### src/rtl/addrs_pkg.sv
// Shared types and helpers for the addrs_pipe pipelined add/subtract block.
//
// Contents:
//   MAX_W        widest operand the payload struct can carry (WIDTH must be < MAX_W)
//   stage_t      per-stage payload: valid, partial sum, carry, operands, mod-3 residues
//   calc_stages  number of pipeline stages for a given width and chunk size
//   mod3         mod-3 residue of an n-bit two's complement value
//   neg3         mod-3 residue of the negation of a value, given its residue
package addrs_pkg;

  localparam int MAX_W = 64;

  // Operand and sum fields are fixed at MAX_W+1 bits; only bits [WIDTH:0]
  // carry meaning and everything above stays zero.
  typedef struct packed {
    logic             valid;
    logic             carry;
    logic [MAX_W:0]   sum;
    logic [MAX_W:0]   a;
    logic [MAX_W:0]   b;
    logic [1:0]       res_a;
    logic [1:0]       res_b;
  } stage_t;

  function automatic int calc_stages(input int width, input int chunk);
    return (width + chunk - 1) / chunk;
  endfunction

  // Bit i weighs 2^i mod 3 = 1 (i even) or 2 (i odd); the sign bit weighs
  // -2^(n-1), i.e. the complementary residue.
  function automatic logic [1:0] mod3(input logic [MAX_W:0] x, input int n);
    int acc;
    acc = 0;
    for (int i = 0; i <= MAX_W; i++) begin
      if (i < n && x[i]) begin
        if (i == n - 1) acc = acc + ((i % 2 == 0) ? 2 : 1);
        else            acc = acc + ((i % 2 == 0) ? 1 : 2);
      end
    end
    return 2'(acc % 3);
  endfunction

  function automatic logic [1:0] neg3(input logic [1:0] r);
    return (r == 2'd0) ? 2'd0 : 2'(3 - int'(r));
  endfunction

endpackage

### src/rtl/addrs_stage.sv
// One carry-chain slice of the addrs_pipe adder with its valid/advance register.
//
// Parameters:
//   LO, HI      bit range [LO, HI) of the sum resolved by this slice
// Ports:
//   clk         clock, rising edge
//   rst         synchronous active-high reset (clears the valid bit only)
//   d           payload from the previous stage (or the input port)
//   next_ready  downstream stage is empty or advancing
//   ready       this stage loads d on the coming edge
//   q           registered payload presented to the next stage
module addrs_stage
  import addrs_pkg::*;
#(
  parameter int LO = 0,
  parameter int HI = 4
) (
  input  logic   clk,
  input  logic   rst,
  input  stage_t d,
  input  logic   next_ready,
  output logic   ready,
  output stage_t q
);

  stage_t nxt;
  stage_t pay_p0;
  logic   vld_p0;

  // Ripple the registered carry through this slice's bits only.
  always_comb begin
    logic c;
    nxt = d;
    c   = d.carry;
    for (int i = 0; i <= MAX_W; i++) begin
      if (i >= LO && i < HI) begin
        nxt.sum[i] = d.a[i] ^ d.b[i] ^ c;
        c          = (d.a[i] & d.b[i]) | (c & (d.a[i] ^ d.b[i]));
      end
    end
    nxt.carry = c;
  end

  // An empty slot always loads, so bubbles collapse at full throughput.
  assign ready = !vld_p0 || next_ready;

  // ---- stage register ----
  always_ff @(posedge clk) begin
    if (rst)        vld_p0 <= 1'b0;
    else if (ready) vld_p0 <= d.valid;
  end

  always_ff @(posedge clk) begin
    if (ready && d.valid) pay_p0 <= nxt;
  end

  always_comb begin
    q       = pay_p0;
    q.valid = vld_p0;
  end

endmodule

### src/rtl/addrs_pipe.sv
// Pipelined signed adder/subtractor with exact WIDTH+1-bit result and
// valid/ready handshakes on both sides.  The carry chain is cut into CHUNK-bit
// slices, one per pipeline stage.
//
// Optional feature: define ADDRS_RESIDUE_CHECK_EN to carry mod-3 residues of
// A and effective B alongside the data and flag results whose residue does
// not match.  Without it out_err is 0 and err_cnt stays 0.
//
// Parameters:
//   WIDTH      operand width (>= 2, < MAX_W)
//   CHUNK      carry-chain bits per stage (1..WIDTH)
// Ports:
//   clk        clock, rising edge
//   rst        synchronous active-high reset
//   in_valid   operand pair present
//   in_ready   operands accepted this cycle
//   in_a/in_b  signed operands
//   in_sub     0: A+B, 1: A-B
//   out_valid  result present
//   out_ready  downstream accepts result
//   out_sum    exact signed result (0 when out_valid is 0)
//   out_err    residue mismatch on the presented result
//   err_cnt    saturating count of transferred results with out_err set
module addrs_pipe
  import addrs_pkg::*;
#(
  parameter int WIDTH = 8,
  parameter int CHUNK = 4
) (
  input  logic                    clk,
  input  logic                    rst,
  input  logic                    in_valid,
  output logic                    in_ready,
  input  logic signed [WIDTH-1:0] in_a,
  input  logic signed [WIDTH-1:0] in_b,
  input  logic                    in_sub,
  output logic                    out_valid,
  input  logic                    out_ready,
  output logic signed [WIDTH:0]   out_sum,
  output logic                    out_err,
  output logic [7:0]              err_cnt
);

  localparam int STAGES = calc_stages(WIDTH, CHUNK);

  function automatic logic [7:0] sat_inc(input logic [7:0] v);
    return (v == 8'hFF) ? v : v + 8'd1;
  endfunction

  stage_t              st_d     [STAGES];
  stage_t              st_q     [STAGES];
  logic                st_ready [STAGES+1];
  stage_t              in_pay;
  stage_t              last;
  logic signed [WIDTH:0] a_sx;
  logic signed [WIDTH:0] b_sx;
  logic [WIDTH:0]      last_sum;

  assign a_sx = {in_a[WIDTH-1], in_a};
  assign b_sx = {in_b[WIDTH-1], in_b};

  // Subtraction is A + ~B with carry-in 1, so stage 0 needs no special case.
  always_comb begin
    in_pay            = '0;
    in_pay.valid      = in_valid && in_ready;
    in_pay.carry      = in_sub;
    in_pay.a[WIDTH:0] = a_sx;
    in_pay.b[WIDTH:0] = in_sub ? ~b_sx : b_sx;
`ifdef ADDRS_RESIDUE_CHECK_EN
    begin
      logic [MAX_W:0] b_raw;
      logic [1:0]     rb;
      b_raw            = '0;
      b_raw[WIDTH:0]   = b_sx;
      rb               = mod3(b_raw, WIDTH + 1);
      in_pay.res_a     = mod3(in_pay.a, WIDTH + 1);
      in_pay.res_b     = in_sub ? neg3(rb) : rb;
    end
`endif
  end

  // ---- stage k resolves bits [k*CHUNK, min((k+1)*CHUNK, WIDTH)); the last also bit WIDTH ----
  for (genvar k = 0; k < STAGES; k++) begin : g_stage
    localparam int LO = k * CHUNK;
    localparam int HI = (k == STAGES - 1) ? WIDTH + 1 : (k + 1) * CHUNK;

    if (k == 0) begin : g_first
      assign st_d[k] = in_pay;
    end else begin : g_next
      assign st_d[k] = st_q[k-1];
    end

    addrs_stage #(
      .LO (LO),
      .HI (HI)
    ) u_stage (
      .clk        (clk),
      .rst        (rst),
      .d          (st_d[k]),
      .next_ready (st_ready[k+1]),
      .ready      (st_ready[k]),
      .q          (st_q[k])
    );
  end

  assign st_ready[STAGES] = out_ready;

  // ---- output: the last stage register is the output holding register ----
  assign last      = st_q[STAGES-1];
  assign last_sum  = last.sum[WIDTH:0];
  assign out_valid = last.valid;
  assign out_sum   = out_valid ? last_sum : '0;
  assign in_ready  = out_ready || !last.valid;

`ifdef ADDRS_RESIDUE_CHECK_EN
  logic [MAX_W:0] sum_ext;
  logic [2:0]     res_tot;
  logic [1:0]     res_exp;
  logic [1:0]     res_sum;

  always_comb begin
    sum_ext          = '0;
    sum_ext[WIDTH:0] = last_sum;
    res_tot          = {1'b0, last.res_a} + {1'b0, last.res_b};
    res_exp          = (res_tot >= 3'd3) ? 2'(res_tot - 3'd3) : res_tot[1:0];
    res_sum          = mod3(sum_ext, WIDTH + 1);
  end

  assign out_err = last.valid && (res_exp != res_sum);

  always_ff @(posedge clk) begin
    if (rst)                                   err_cnt <= 8'd0;
    else if (out_valid && out_ready && out_err) err_cnt <= sat_inc(err_cnt);
  end
`else
  assign out_err = 1'b0;
  assign err_cnt = 8'd0;
`endif

  // Operand copies, the final carry-out and the upper padding are not needed past the last stage.
  logic unused_bits;
  assign unused_bits = ^{last.a, last.b, last.carry, last.sum, last.res_a, last.res_b, st_ready[0]};

endmodule

### config.mk
export PLATFORM = ihp-sg13g2
export DESIGN_NAME = addrs_pipe
export DESIGN_NICKNAME = d
export VERILOG_FILES = /design/src/rtl/addrs_pkg.sv /design/src/rtl/addrs_stage.sv /design/src/rtl/addrs_pipe.sv
export SDC_FILE = /design/constraint.sdc
export NUM_CORES = 1
export LEC_CHECK = 0
export BUFFER_PORTS_ARGS = -buffer_cell sg13g2_buf_2
export CAP_MARGIN = 15
export CORE_MARGIN = 20
export CORE_UTILIZATION = 35
export CTS_CLUSTER_DIAMETER = 120
export DETAILED_ROUTE_END_ITERATION = 8
export GPL_ROUTABILITY_DRIVEN = 0
export PLACE_DENSITY = 0.68
export SLEW_MARGIN = 30
export SYNTH_ARGS = -nofsm -noshare
export SYNTH_HDL_FRONTEND = slang
export SYNTH_SLANG_ARGS = --single-unit
### constraint.sdc
create_clock -name clk -period 1.4 [get_ports clk]
set_input_delay 0.07 -clock clk [delete_from_list [all_inputs] [get_ports clk]]
set_output_delay 0.07 -clock clk [all_outputs]
set_load 0.01 [all_outputs]
==> out/qor.txt, run 1 <==
Critical path launch point = g_stage[0].u_stage.q[199]
Die height = 124.0 um
Post-CTS Hold Buffers = 1
Seq/Total Area, Yosys = 0.4765
Initial DRC Count = 21
Avg Vias per Cell = 4.642
Die W = 124.0 um
Tot GR Track Use = 0.03586
Nets = 235
Ports = 41
Buffers and inverters on the worst path = 0
Final period util = 0.7594
Yosys reg bits = 24
Startpoint Class = register
Most used flip-flop cell after synthesis = dfrbpq_1
Cells after Synth = 150
Max-fanout violation count = 0
Share of post-route cells with drive strength above 1 = 0.1698
Clk sinks = 24
Mapped cell area = 2468 um^2
Remaining Overflow, GRT = 0
Leakage = 239.1 nW
Drt drc = 0
Final ANT Viol Nets = 0
H-tree levels = 2
Worst min path class = in -> reg
Finished Cell Area = 3014 um^2
Worst r2r path cells = 7
RR Startpoint = g_stage[0].u_stage.q[199]
Fin. max-slew vios = 0
Worst-skew pair later-pin latency = 0.19 ns
R2r endpoint = g_stage[1].u_stage.q[141]
Placed cell area = 2925 um^2
Worst EP arrival = 1.13 ns
Post-route setup TNS = 0 ns
Crit path to = g_stage[1].u_stage.q[141]
DRT Wirelength = 3831 um
RSZ-0062 raised after global routing = false
Max-cap violations = 0
Global-route wire length before repair = 6112 um
PD cells = 564.8 nW/um^2
Cell variety after synth = 23
Ant diodes = 0
Post-CTS Setup Bufs = 0
IO Port Bufs = 31
Slowest stage cell, crit path = dfrbpq_1
Total clock buffers created by CTS = 5
Cells along the critical path = a21oi_1 -> nor2_1 -> a21o_1 -> a21o_1 -> o21ai_1 -> xnor2_1 -> o21ai_1
Kind of critical path = reg -> reg
Max-slew headroom = 0.9126
Clock buffer depth = 2
Cell family with most CP delay = compound AO/OA/AOI/OAI gates
Post-CTS resize count = 0
CTS tree = done
Crit Path Max Fanout = 4
CP max stage delay = 0.21 ns
Fin. Hold Viols = 0
CP Capture Type = register
Floorplan Core Area = 6630 um^2
Req. time, crit path = 1.46 ns
WL Metal2 = 2123 um
Yosys Warn Count = 1
Largest net degree at the start of global routing = 9
WL/cell = 18.07 um
Detailed Routing Iterations Pass 1 = 4
Clock root buffer = buf_4
Fmax = 940.5 MHz
Layout area overhead = 22.13%
Worst Max-Slew Pin Slew = 0.2192 ns
Initial antenna violation count = 0
Min Tclk post-route = 1.063 ns
Initial cell density of the core = 0.3722
Metal4 routed WL = 7 um
Cell count along the critical path = 7
Vias in the first global route = 1078
CTS clock-pin slew for the worst setup and hold paths = 0.04 ns
Site Rows = 21
Avg Cell Area, Syn = 16.45 um^2
Metal3 wire len = 1700 um
Vias after detailed routing = 984
Die area = 15370 um^2
Final Setup Violations = 0
Skew final = 0.001398 ns
Tap cells = 0
Outcome = completed
Peak VDD IR = 0.005037 V
Reg2Reg Setup Slack = 0.34 ns
DP HPWL = 3258 um
cells in the mapped netlist (all sizes together), types with 2 or more instances:
master | instances | area, um^2
dfrbpq | 24 | 1176
nor2b | 2 | 18.14
xnor2 | 16 | 232.2
mux2 | 8 | 145.2
nand2 | 17 | 123.4
a21o | 5 | 63.50
buf | 14 | 107.0
xor2 | 6 | 87.09
nand3 | 2 | 18.14
a21oi | 7 | 63.50
nand2b | 4 | 36.29
o21ai | 16 | 145.2
nor2 | 3 | 21.77
or2 | 2 | 18.14
a22oi | 3 | 32.55
inv | 4 | 21.77
and2 | 12 | 108.9
power by group:
group	switching (mW)	internal [mW]
registers	0.0544	1.11
logic	0.128	0.148
clock network	0.130	0.131
registers in the layout, indices dropped and copies added, names as in the netlist:
signal	cells
g_stage.u_stage.vld_p0	2
g_stage.u_stage.q	22
worst min-delay path by stage:
stage	from	end	depth (start not counted)
6_report	in_a[6]	g_stage[0].u_stage.q[75]	2
3_3_place_gp	rst	g_stage[1].u_stage.vld_p0	2
2_1_floorplan	rst	g_stage[0].u_stage.vld_p0	1
5_1_grt	in_a[4]	g_stage[0].u_stage.q[73]	2
4_1_cts	in_a[6]	g_stage[0].u_stage.q[75]	2
3_5_place_dp	rst	g_stage[0].u_stage.vld_p0	2
layer usage:
| metal | GRT usage | part of all wire |
|---|---|---|
| Metal3 | 0.05735 | 0.44 |
| Metal5 | 0 | 0 |
| Metal2 | 0.09014 | 0.55 |
| Metal4 | 0 | 0.0018 |
layout by cell type (no fill, tap or decap), drive strengths merged:
cell type and instances:
and2 12, dfrbpq 24, nand2b 4, nand3b 1, mux2 8, xnor2 16, a22oi 3, nand3 2
or2 2, xor2 6, buf 44, nor2 3, dlygate4sd3 1, nand2 17, nand4 1, tielo 9
nor4 1, tiehi 24, nor2b 2, a21o 5, o21ai 16, inv 4, a21oi 7
cell families (layout without fill, tap and decap cells):
logic type | count (synthesis) | after routing | synth area share
xor gates and xnor gates | 22 | 22 | 0.1294
muxes | 8 | 8 | 0.05883
other | 2 | 33 | 0.005883
AOI/OAI and AO/OA | 31 | 31 | 0.1235
buffers and inverters | 18 | 49 | 0.05221
DFF | 24 | 24 | 0.4765
and+or+nand+nor | 45 | 45 | 0.1537
worst reg2reg max path, stage delays in order, from the launching register on:
cell and delay, ns:
dfrbpq_1 0.21, a21oi_1 0.08, nor2_1 0.10, a21o_1 0.16
a21o_1 0.12, o21ai_1 0.08, xnor2_1 0.12, o21ai_1 0.08
through the flow:
step	hold slack (ns)	instances	power, mW	setup slack (ns)	util
2_1_floorplan	0.1227	181	1.374	0.3815	-
3_3_place_gp	0.1923	206	1.447	0.3127	0.4412
3_5_place_dp	0.1946	206	1.454	0.2835	0.4412
4_1_cts	0.06643	212	1.718	0.3023	0.4546
5_1_grt	0.06112	212	1.780	0.2247	0.4546
6_report	0.07293	212	1.702	0.3368	0.4546
final cells by class:
class	count	area (um^2)
repair buffers	40	355.6
multi-input cells	106	1149
flip-flops and latches	24	1176
clock buffers	5	72.58
fillers	408	3616
inverters	4	21.77
tie cells	33	239.5
Power figures use the tool's default switching activity.
==> inputs of run 2 (changes only) <==
ABC_AREA = 1   (was default)
clock period = 0.98 ns   (was 1.4 ns; I/O delays follow)
==> out/qor.txt, run 2 <==
Metal3 wire len = 1707 um (+0.41%)
Total clock buffers created by CTS = 5 (unchanged)
Top cell type's share of synthesized area = 0.4779 (+0.001391)
Fin. max-slew vios = 0 (unchanged)
Ports = 41 (unchanged)
Ant diodes = 0 (unchanged)
Clk sinks = 24 (unchanged)
Global-route wire length before repair = 6321 um (+3.4%)
Max-slew headroom = 0.9419 (+0.02931)
Cell variety after synth = 25 (+8.7%)
DP HPWL = 3274 um (+0.48%)
Fmax = 1136 MHz (+21%)
Avg Cell Area, Syn = 15.47 um^2 (-5.9%)
Max-cap violations = 0 (unchanged)
Site Rows = 21 (unchanged)
PD cells = 807.7 nW/um^2 (+43%)
Commonest non-fill, non-tap cell in the layout = buf_2
Share of post-route cells with drive strength above 1 = 0.2377 (+0.06786)
Peak VDD IR = 0.002976 V (-41%)
Mapped cell area = 2460 um^2 (-0.29%)
Seq/Total Area, Yosys = 0.4779 (+0.001391)
CTS tree = done
Initial cell density of the core = 0.3711 (-0.001095)
Cells along the critical path = xor2_1 -> nand2_1 -> nand2_1 -> nand2_1 -> nand3_1 -> nand2_1 -> nor2_1 -> nor2_1
Buffers and inverters on the worst path = 0 (unchanged)
Initial antenna violation count = 0 (unchanged)
Yosys reg bits = 24 (unchanged)
Synth top area cells = dfrbpq_1, nand2_1, xnor2_1
Max-fanout violation count = 0 (unchanged)
Final ANT Viol Nets = 0 (unchanged)
Mux cell area share after synthesis = 0.04425 (-0.01458)
H-tree levels = 2 (unchanged)
CP Capture Type = register
Min Tclk post-route = 0.8800 ns (-0.1832 ns)
Most frequent cells in the layout = buf_2, nand2_1, tiehi
Skew final = 0.001753 ns (+0.0003551 ns)
Die area = 15340 um^2 (-0.20%)
Area leader, netlist = dfrbpq_1
Die W = 123.8 um (-0.10%)
Largest family of logic cells by synthesized area = simple AND/OR/NAND/NOR gates
Tap cells = 0 (unchanged)
Top cells by count, synth = nand2_1, dfrbpq_1, inv_1
Remaining Overflow, GRT = 0 (unchanged)
Floorplan Core Area = 6630 um^2 (unchanged)
Die height = 123.8 um (-0.10%)
Metal2 GRT Util = 0.09787 (+0.007733)
Most used flip-flop cell after synthesis = dfrbpq_1
CTS clock-pin slew for the worst setup and hold paths = 0.04 ns (about the same)
IO Port Bufs = 31 (unchanged)
Final-layout fill cell count = 431 (+5.6%)
Tot GR Track Use = 0.03757 (+0.001712)
Drt drc = 0 (unchanged)
Largest register FFs = 22 (unchanged)
CP max stage delay = 0.21 ns (about the same)
Req. time, crit path = 1.06 ns (-0.40 ns)
Post-synthesis xor/xnor area fraction = 0.09440 (-0.03502)
Cells after Synth = 159 (+6.0%)
Clock buffer depth = 2 (unchanged)
Clock root buffer = buf_4
Metal4 routed WL = 26 um (+270%)
Startpoint Class = register
Vias after detailed routing = 998 (+1.4%)
Avg Vias per Cell = 4.475 (-3.6%)
Worst-skew pair later-pin latency = 0.19 ns (about the same)
Yosys Warn Count = 1 (unchanged)
Fin Hold WS = 0.04681 ns (-0.02612 ns)
Multi-input gate area = 1020 um^2 (-11%)
Busiest grt layer = Metal2
Final period util = 0.8979 (+0.1385)
Register area = 1181 um^2 (+0.46%)
Worst EP arrival = 0.96 ns (-0.17 ns)
Nets = 246 (+4.7%)
DRT Wirelength = 3954 um (+3.2%)
Vias in the first global route = 1061 (-1.6%)
Final Setup Violations = 0 (unchanged)
WL Metal2 = 2220 um (+4.6%)
Simple-Gate Fraction of Synth Area = 0.1866 (+0.03290)
Finished Cell Area = 3008 um^2 (-0.18%)
Compound-Gate Fraction of Synth Area = 0.08774 (-0.03575)
Fin. Hold Viols = 0 (unchanged)
Initial DRC Count = 58 (+180%)
Slowest stage cell, crit path = dfrbpq_1
Worst min path class = in -> reg
Metal3 Use GR = 0.05757 (+0.0002285)
Worst Max-Slew Pin Slew = 0.1457 ns (-0.07351 ns)
Metal4 Use GR = 0 (unchanged)
Largest net degree at the start of global routing = 9 (unchanged)
Crit Path Max Fanout = 3 (-1)
Detailed Routing Iterations Pass 1 = 4 (unchanged)
Most frequent cell after synthesis = nand2_1
WL/cell = 17.73 um (-1.9%)
Cell family with most CP delay = simple AND/OR/NAND/NOR gates
Layout area overhead = 22.27%
Leakage = 234.9 nW (-1.8%)
Kind of critical path = reg -> reg
Placed cell area = 2901 um^2 (-0.81%)
CP most frequent cell = nand2_1
Outcome = completed
==> run 2: cell families after synthesis <==
logic type,after synthesis
buffers and inverters,33
AND/OR/NAND/NOR,55
flip-flops,24
multiplexers,6
AO/OA/AOI/OAI,23
XOR/XNOR,16
other,2
==> run 2: cell type report <==
| type | count | area share |
|---|---|---|
| flip-flops and latches | 24 | 0.3926 |
| repair buffers | 40 | 0.1242 |
| multi-input cells | 100 | 0.3390 |
| clock buffers | 5 | 0.02413 |
| tie cells | 33 | 0.07961 |
| inverters | 21 | 0.04041 |
==> run 2: worst reg2reg max path, delay by kind of cell, from the launching register on <==
| family | cells | stage delay, ns |
|---|---|---|
| AND/OR/NAND/NOR | 7 | 0.42 |
| flip-flops | 1 | 0.21 |
| XOR/XNOR | 1 | 0.16 |
==> run 2: report_power, final <==
part           total [mW]  switching [mW]  internal (mW)
clock               0.383           0.195          0.188
combinational       0.419           0.208          0.211
sequential           1.63          0.0673           1.56
total                2.43           0.470           1.96
==> run 2: timing repair <==
item | 4_1_cts | 5_1_grt
endpoints found under the hold margin | 2 | 0
setup buffers | 0 | 1
setup endpoints to repair | 0 | 4
resized for setup | 0 | 5
hold buffers | 1 | 0
==> run 2: final timing paths <==
kind	depth (start not counted)	to	start	slack, ns
max	8	g_stage[1].u_stage.q[141]	g_stage[0].u_stage.q[9]	0.10
min	2	g_stage[0].u_stage.q[75]	in_a[6]	0.05
max reg2reg	8	g_stage[1].u_stage.q[141]	g_stage[0].u_stage.q[9]	0.10
min reg2reg	2	g_stage[1].u_stage.q[136]	g_stage[1].u_stage.q[136]	0.29
==> run 2: metal layers <==
metal	vias to the layer above	share of wire
Metal5	-	0
Metal4	0	0.0066
Metal3	7	0.43
Metal2	393	0.56
Metal1	598	-
==> run 2: through the flow <==
step           total power, mW  cells   TNS (ns)  setup slack [ns]    util
2_1_floorplan            1.943    190          0           0.09294       -
3_3_place_gp             2.038    216          0           0.06455  0.4376
3_5_place_dp             2.052    216          0           0.03735  0.4376
4_1_cts                  2.439    222          0           0.05288  0.4510
5_1_grt                  2.550    223  -0.001975         -0.001975  0.4537
6_report                 2.430    223          0            0.1000  0.4537
==> inputs of run 3 (changes only) <==
CORE_MARGIN = default   (was 20)
clock period = 0.89 ns   (was 0.98 ns; I/O delays follow)
==> out/qor.txt, run 3 (synthesized netlist as in run 2, its figures left out) <==
Register area = 1179 um^2 (-0.15%)
Min Tclk post-route = 0.8740 ns (-0.005926 ns)
CP Capture Type = register
Kind of critical path = reg -> reg
CP max stage delay = 0.21 ns (about the same)
Fin. max-slew vios = 0 (unchanged)
Ant diodes = 0 (unchanged)
Metal2 GRT Util = 0.09335 (-0.004521)
DRT Wirelength = 3705 um (-6.3%)
Total clock buffers created by CTS = 5 (unchanged)
Post-route setup TNS = 0 ns (unchanged)
Skew final = 0.004279 ns (+0.002527 ns)
Worst min path class = in -> reg
IO Port Bufs = 31 (unchanged)
WL Metal2 = 2032 um (-8.5%)
Multi-input gate area = 1043 um^2 (+2.3%)
Worst r2r path cells = 8 (unchanged)
Final Setup Violations = 0 (unchanged)
Max-slew headroom = 0.9467 (+0.004780)
Req. time, crit path = 0.97 ns (-0.09 ns)
Cells after DPL = 222 (+2.8%)
Metal3 Use GR = 0.06071 (+0.003141)
Reg2Reg Setup Slack = 0.02 ns (-0.08 ns)
Leakage = 229.4 nW (-2.3%)
Site Rows = 21 (unchanged)
Max-cap violations = 0 (unchanged)
Startpoint Class = register
Worst Max-Slew Pin Slew = 0.1337 ns (-0.01198 ns)
Post-route insts no fill = 229 (+2.7%)
Layout area overhead = 25.88%
Vias after detailed routing = 1000 (+0.20%)
Clk sinks = 24 (unchanged)
Detailed Routing Iterations Pass 1 = 4 (unchanged)
Final ANT Viol Nets = 0 (unchanged)
Initial DRC Count = 36 (-38%)
Die height = 118.8 um (-4.0%)
Floorplan Core Area = 6630 um^2 (unchanged)
Metal3 wire len = 1673 um (-2.0%)
Buffers and inverters on the worst path = 0 (unchanged)
Core Util, Final = 0.4672 (+0.01341)
CTS clock-pin slew for the worst setup and hold paths = 0.05 ns (about the same)
Slowest stage cell, crit path = dfrbpq_1
Drt drc = 0 (unchanged)
Die W = 118.8 um (-4.0%)
Fin Hold WS = 0.03953 ns (-0.007280 ns)
Cells along the critical path = xor2_1 -> nand2_1 -> nand2_2 -> nand2_2 -> nand3_1 -> nand2_1 -> nor2_2 -> nor2_2
Tap cells = 0 (unchanged)
Peak VDD IR = 0.009527 V (+220%)
Min-Delay Endpoint = g_stage[0].u_stage.q[75]
Metal4 Use GR = 0 (unchanged)
Largest net degree at the start of global routing = 9 (unchanged)
Metal4 routed WL = 0 um (-100%)
CTS tree = done
Most frequent cells in the layout = buf_2, nand2_1, tiehi
Hold Startpoint = in_a[6]
Largest register FFs = 22 (unchanged)
PD cells = 874.6 nW/um^2 (+8.3%)
H-tree levels = 2 (unchanged)
Fmax = 1144 MHz (+0.68%)
Clock buffer depth = 2 (unchanged)
Cell family with most CP delay = simple AND/OR/NAND/NOR gates
Final period util = 0.9821 (+0.08414)
Worst-skew pair later-pin latency = 0.19 ns (about the same)
R2r endpoint = g_stage[1].u_stage.q[141]
Hold path depth = 2 (unchanged)
Remaining Overflow, GRT = 0 (unchanged)
Die area = 14120 um^2 (-7.9%)
Busiest grt layer = Metal2
Fin. Hold Viols = 0 (unchanged)
Share of post-route cells with drive strength above 1 = 0.2620 (+0.02434)
Max-fanout violation count = 0 (unchanged)
Tot GR Track Use = 0.03756 (about the same)
Initial cell density of the core = 0.3711 (unchanged)
Crit Path Max Fanout = 3 (unchanged)
RR Startpoint = g_stage[0].u_stage.q[74]
Overall Power = 2.709 mW (+11%)
Outcome = completed
WL/cell = 16.18 um (-8.8%)
Ports = 41 (unchanged)
Initial antenna violation count = 0 (unchanged)
Clock root buffer = buf_4
Cell count along the critical path = 8 (unchanged)
RSZ-0062 raised after global routing = true
Vias in the first global route = 1067 (+0.57%)
Final-layout fill cell count = 433 (+0.46%)
Worst EP arrival = 0.96 ns (about the same)
Commonest non-fill, non-tap cell in the layout = buf_2
DP HPWL = 3066 um (-6.4%)
Nets = 252 (+2.4%)
Global-route wire length before repair = 5788 um (-8.4%)
Avg Vias per Cell = 4.367 (-2.4%)
-- run 3: how the worst max path moves through the flow --
stage | startpoint | end | slack [ns]
final | g_stage[0].u_stage.q[74] | g_stage[1].u_stage.q[141] | 0.02
after CTS | g_stage[0].u_stage.q[73] | g_stage[1].u_stage.q[141] | 0.0008
after detailed placement | g_stage[0].u_stage.q[73] | g_stage[1].u_stage.q[141] | 0.02
after global placement | g_stage[0].u_stage.q[73] | g_stage[1].u_stage.q[141] | 0.03
after floorplan | g_stage[1].u_stage.vld_p0 | g_stage[1].u_stage.q[141] | 0.003
after global routing | g_stage[0].u_stage.q[73] | g_stage[1].u_stage.q[141] | -0.07
-- run 3: power breakdown --
part           total, mW  internal [mW]  switching (mW)
registers           1.79           1.72          0.0728
clock network      0.427          0.207           0.220
logic              0.492          0.255           0.237
total               2.71           2.18           0.530
-- run 3: metrics by stage --
step | cell area (um^2) | setup slack, ns
2_1_floorplan | 2685 | 0.002944
3_5_place_dp | 2947 | 0.02165
5_1_grt | 3097 | -0.06588
4_1_cts | 3037 | 0.0007979
3_3_place_gp | 2947 | 0.02980
6_report | 3097 | 0.01597
-- run 3: worst reg2reg max path: stages, from the launching register on --
cell and delay (ns):
dfrbpq_1 0.21, xor2_1 0.15, nand2_1 0.09, nand2_2 0.05
nand2_2 0.05, nand3_1 0.06, nand2_1 0.07, nor2_2 0.06
nor2_2 0.03
-- run 3: per-layer routing --
layer	part of all wire	up-vias
Metal5	0	-
Metal4	0	0
Metal3	0.45	0
Metal2	0.55	386
Metal1	-	614
-- run 3: what timing repair did --
action | CTS | global route
pin swaps | 0 | 1
endpoints found under the hold margin | 2 | 0
setup buffers | 0 | 1
hold buffers | 1 | 0
resized for setup | 1 | 12
endpoints found under the setup margin | 6 | 12
-- run 3: final cells by class --
| cell class | instances | share of cell area |
|---|---|---|
| inverter | 21 | 0.03925 |
| sequential | 24 | 0.3808 |
| tie | 33 | 0.07733 |
| multi-input combinational | 100 | 0.3368 |
| clock buffer | 5 | 0.02343 |
| timing repair buffer | 46 | 0.1424 |
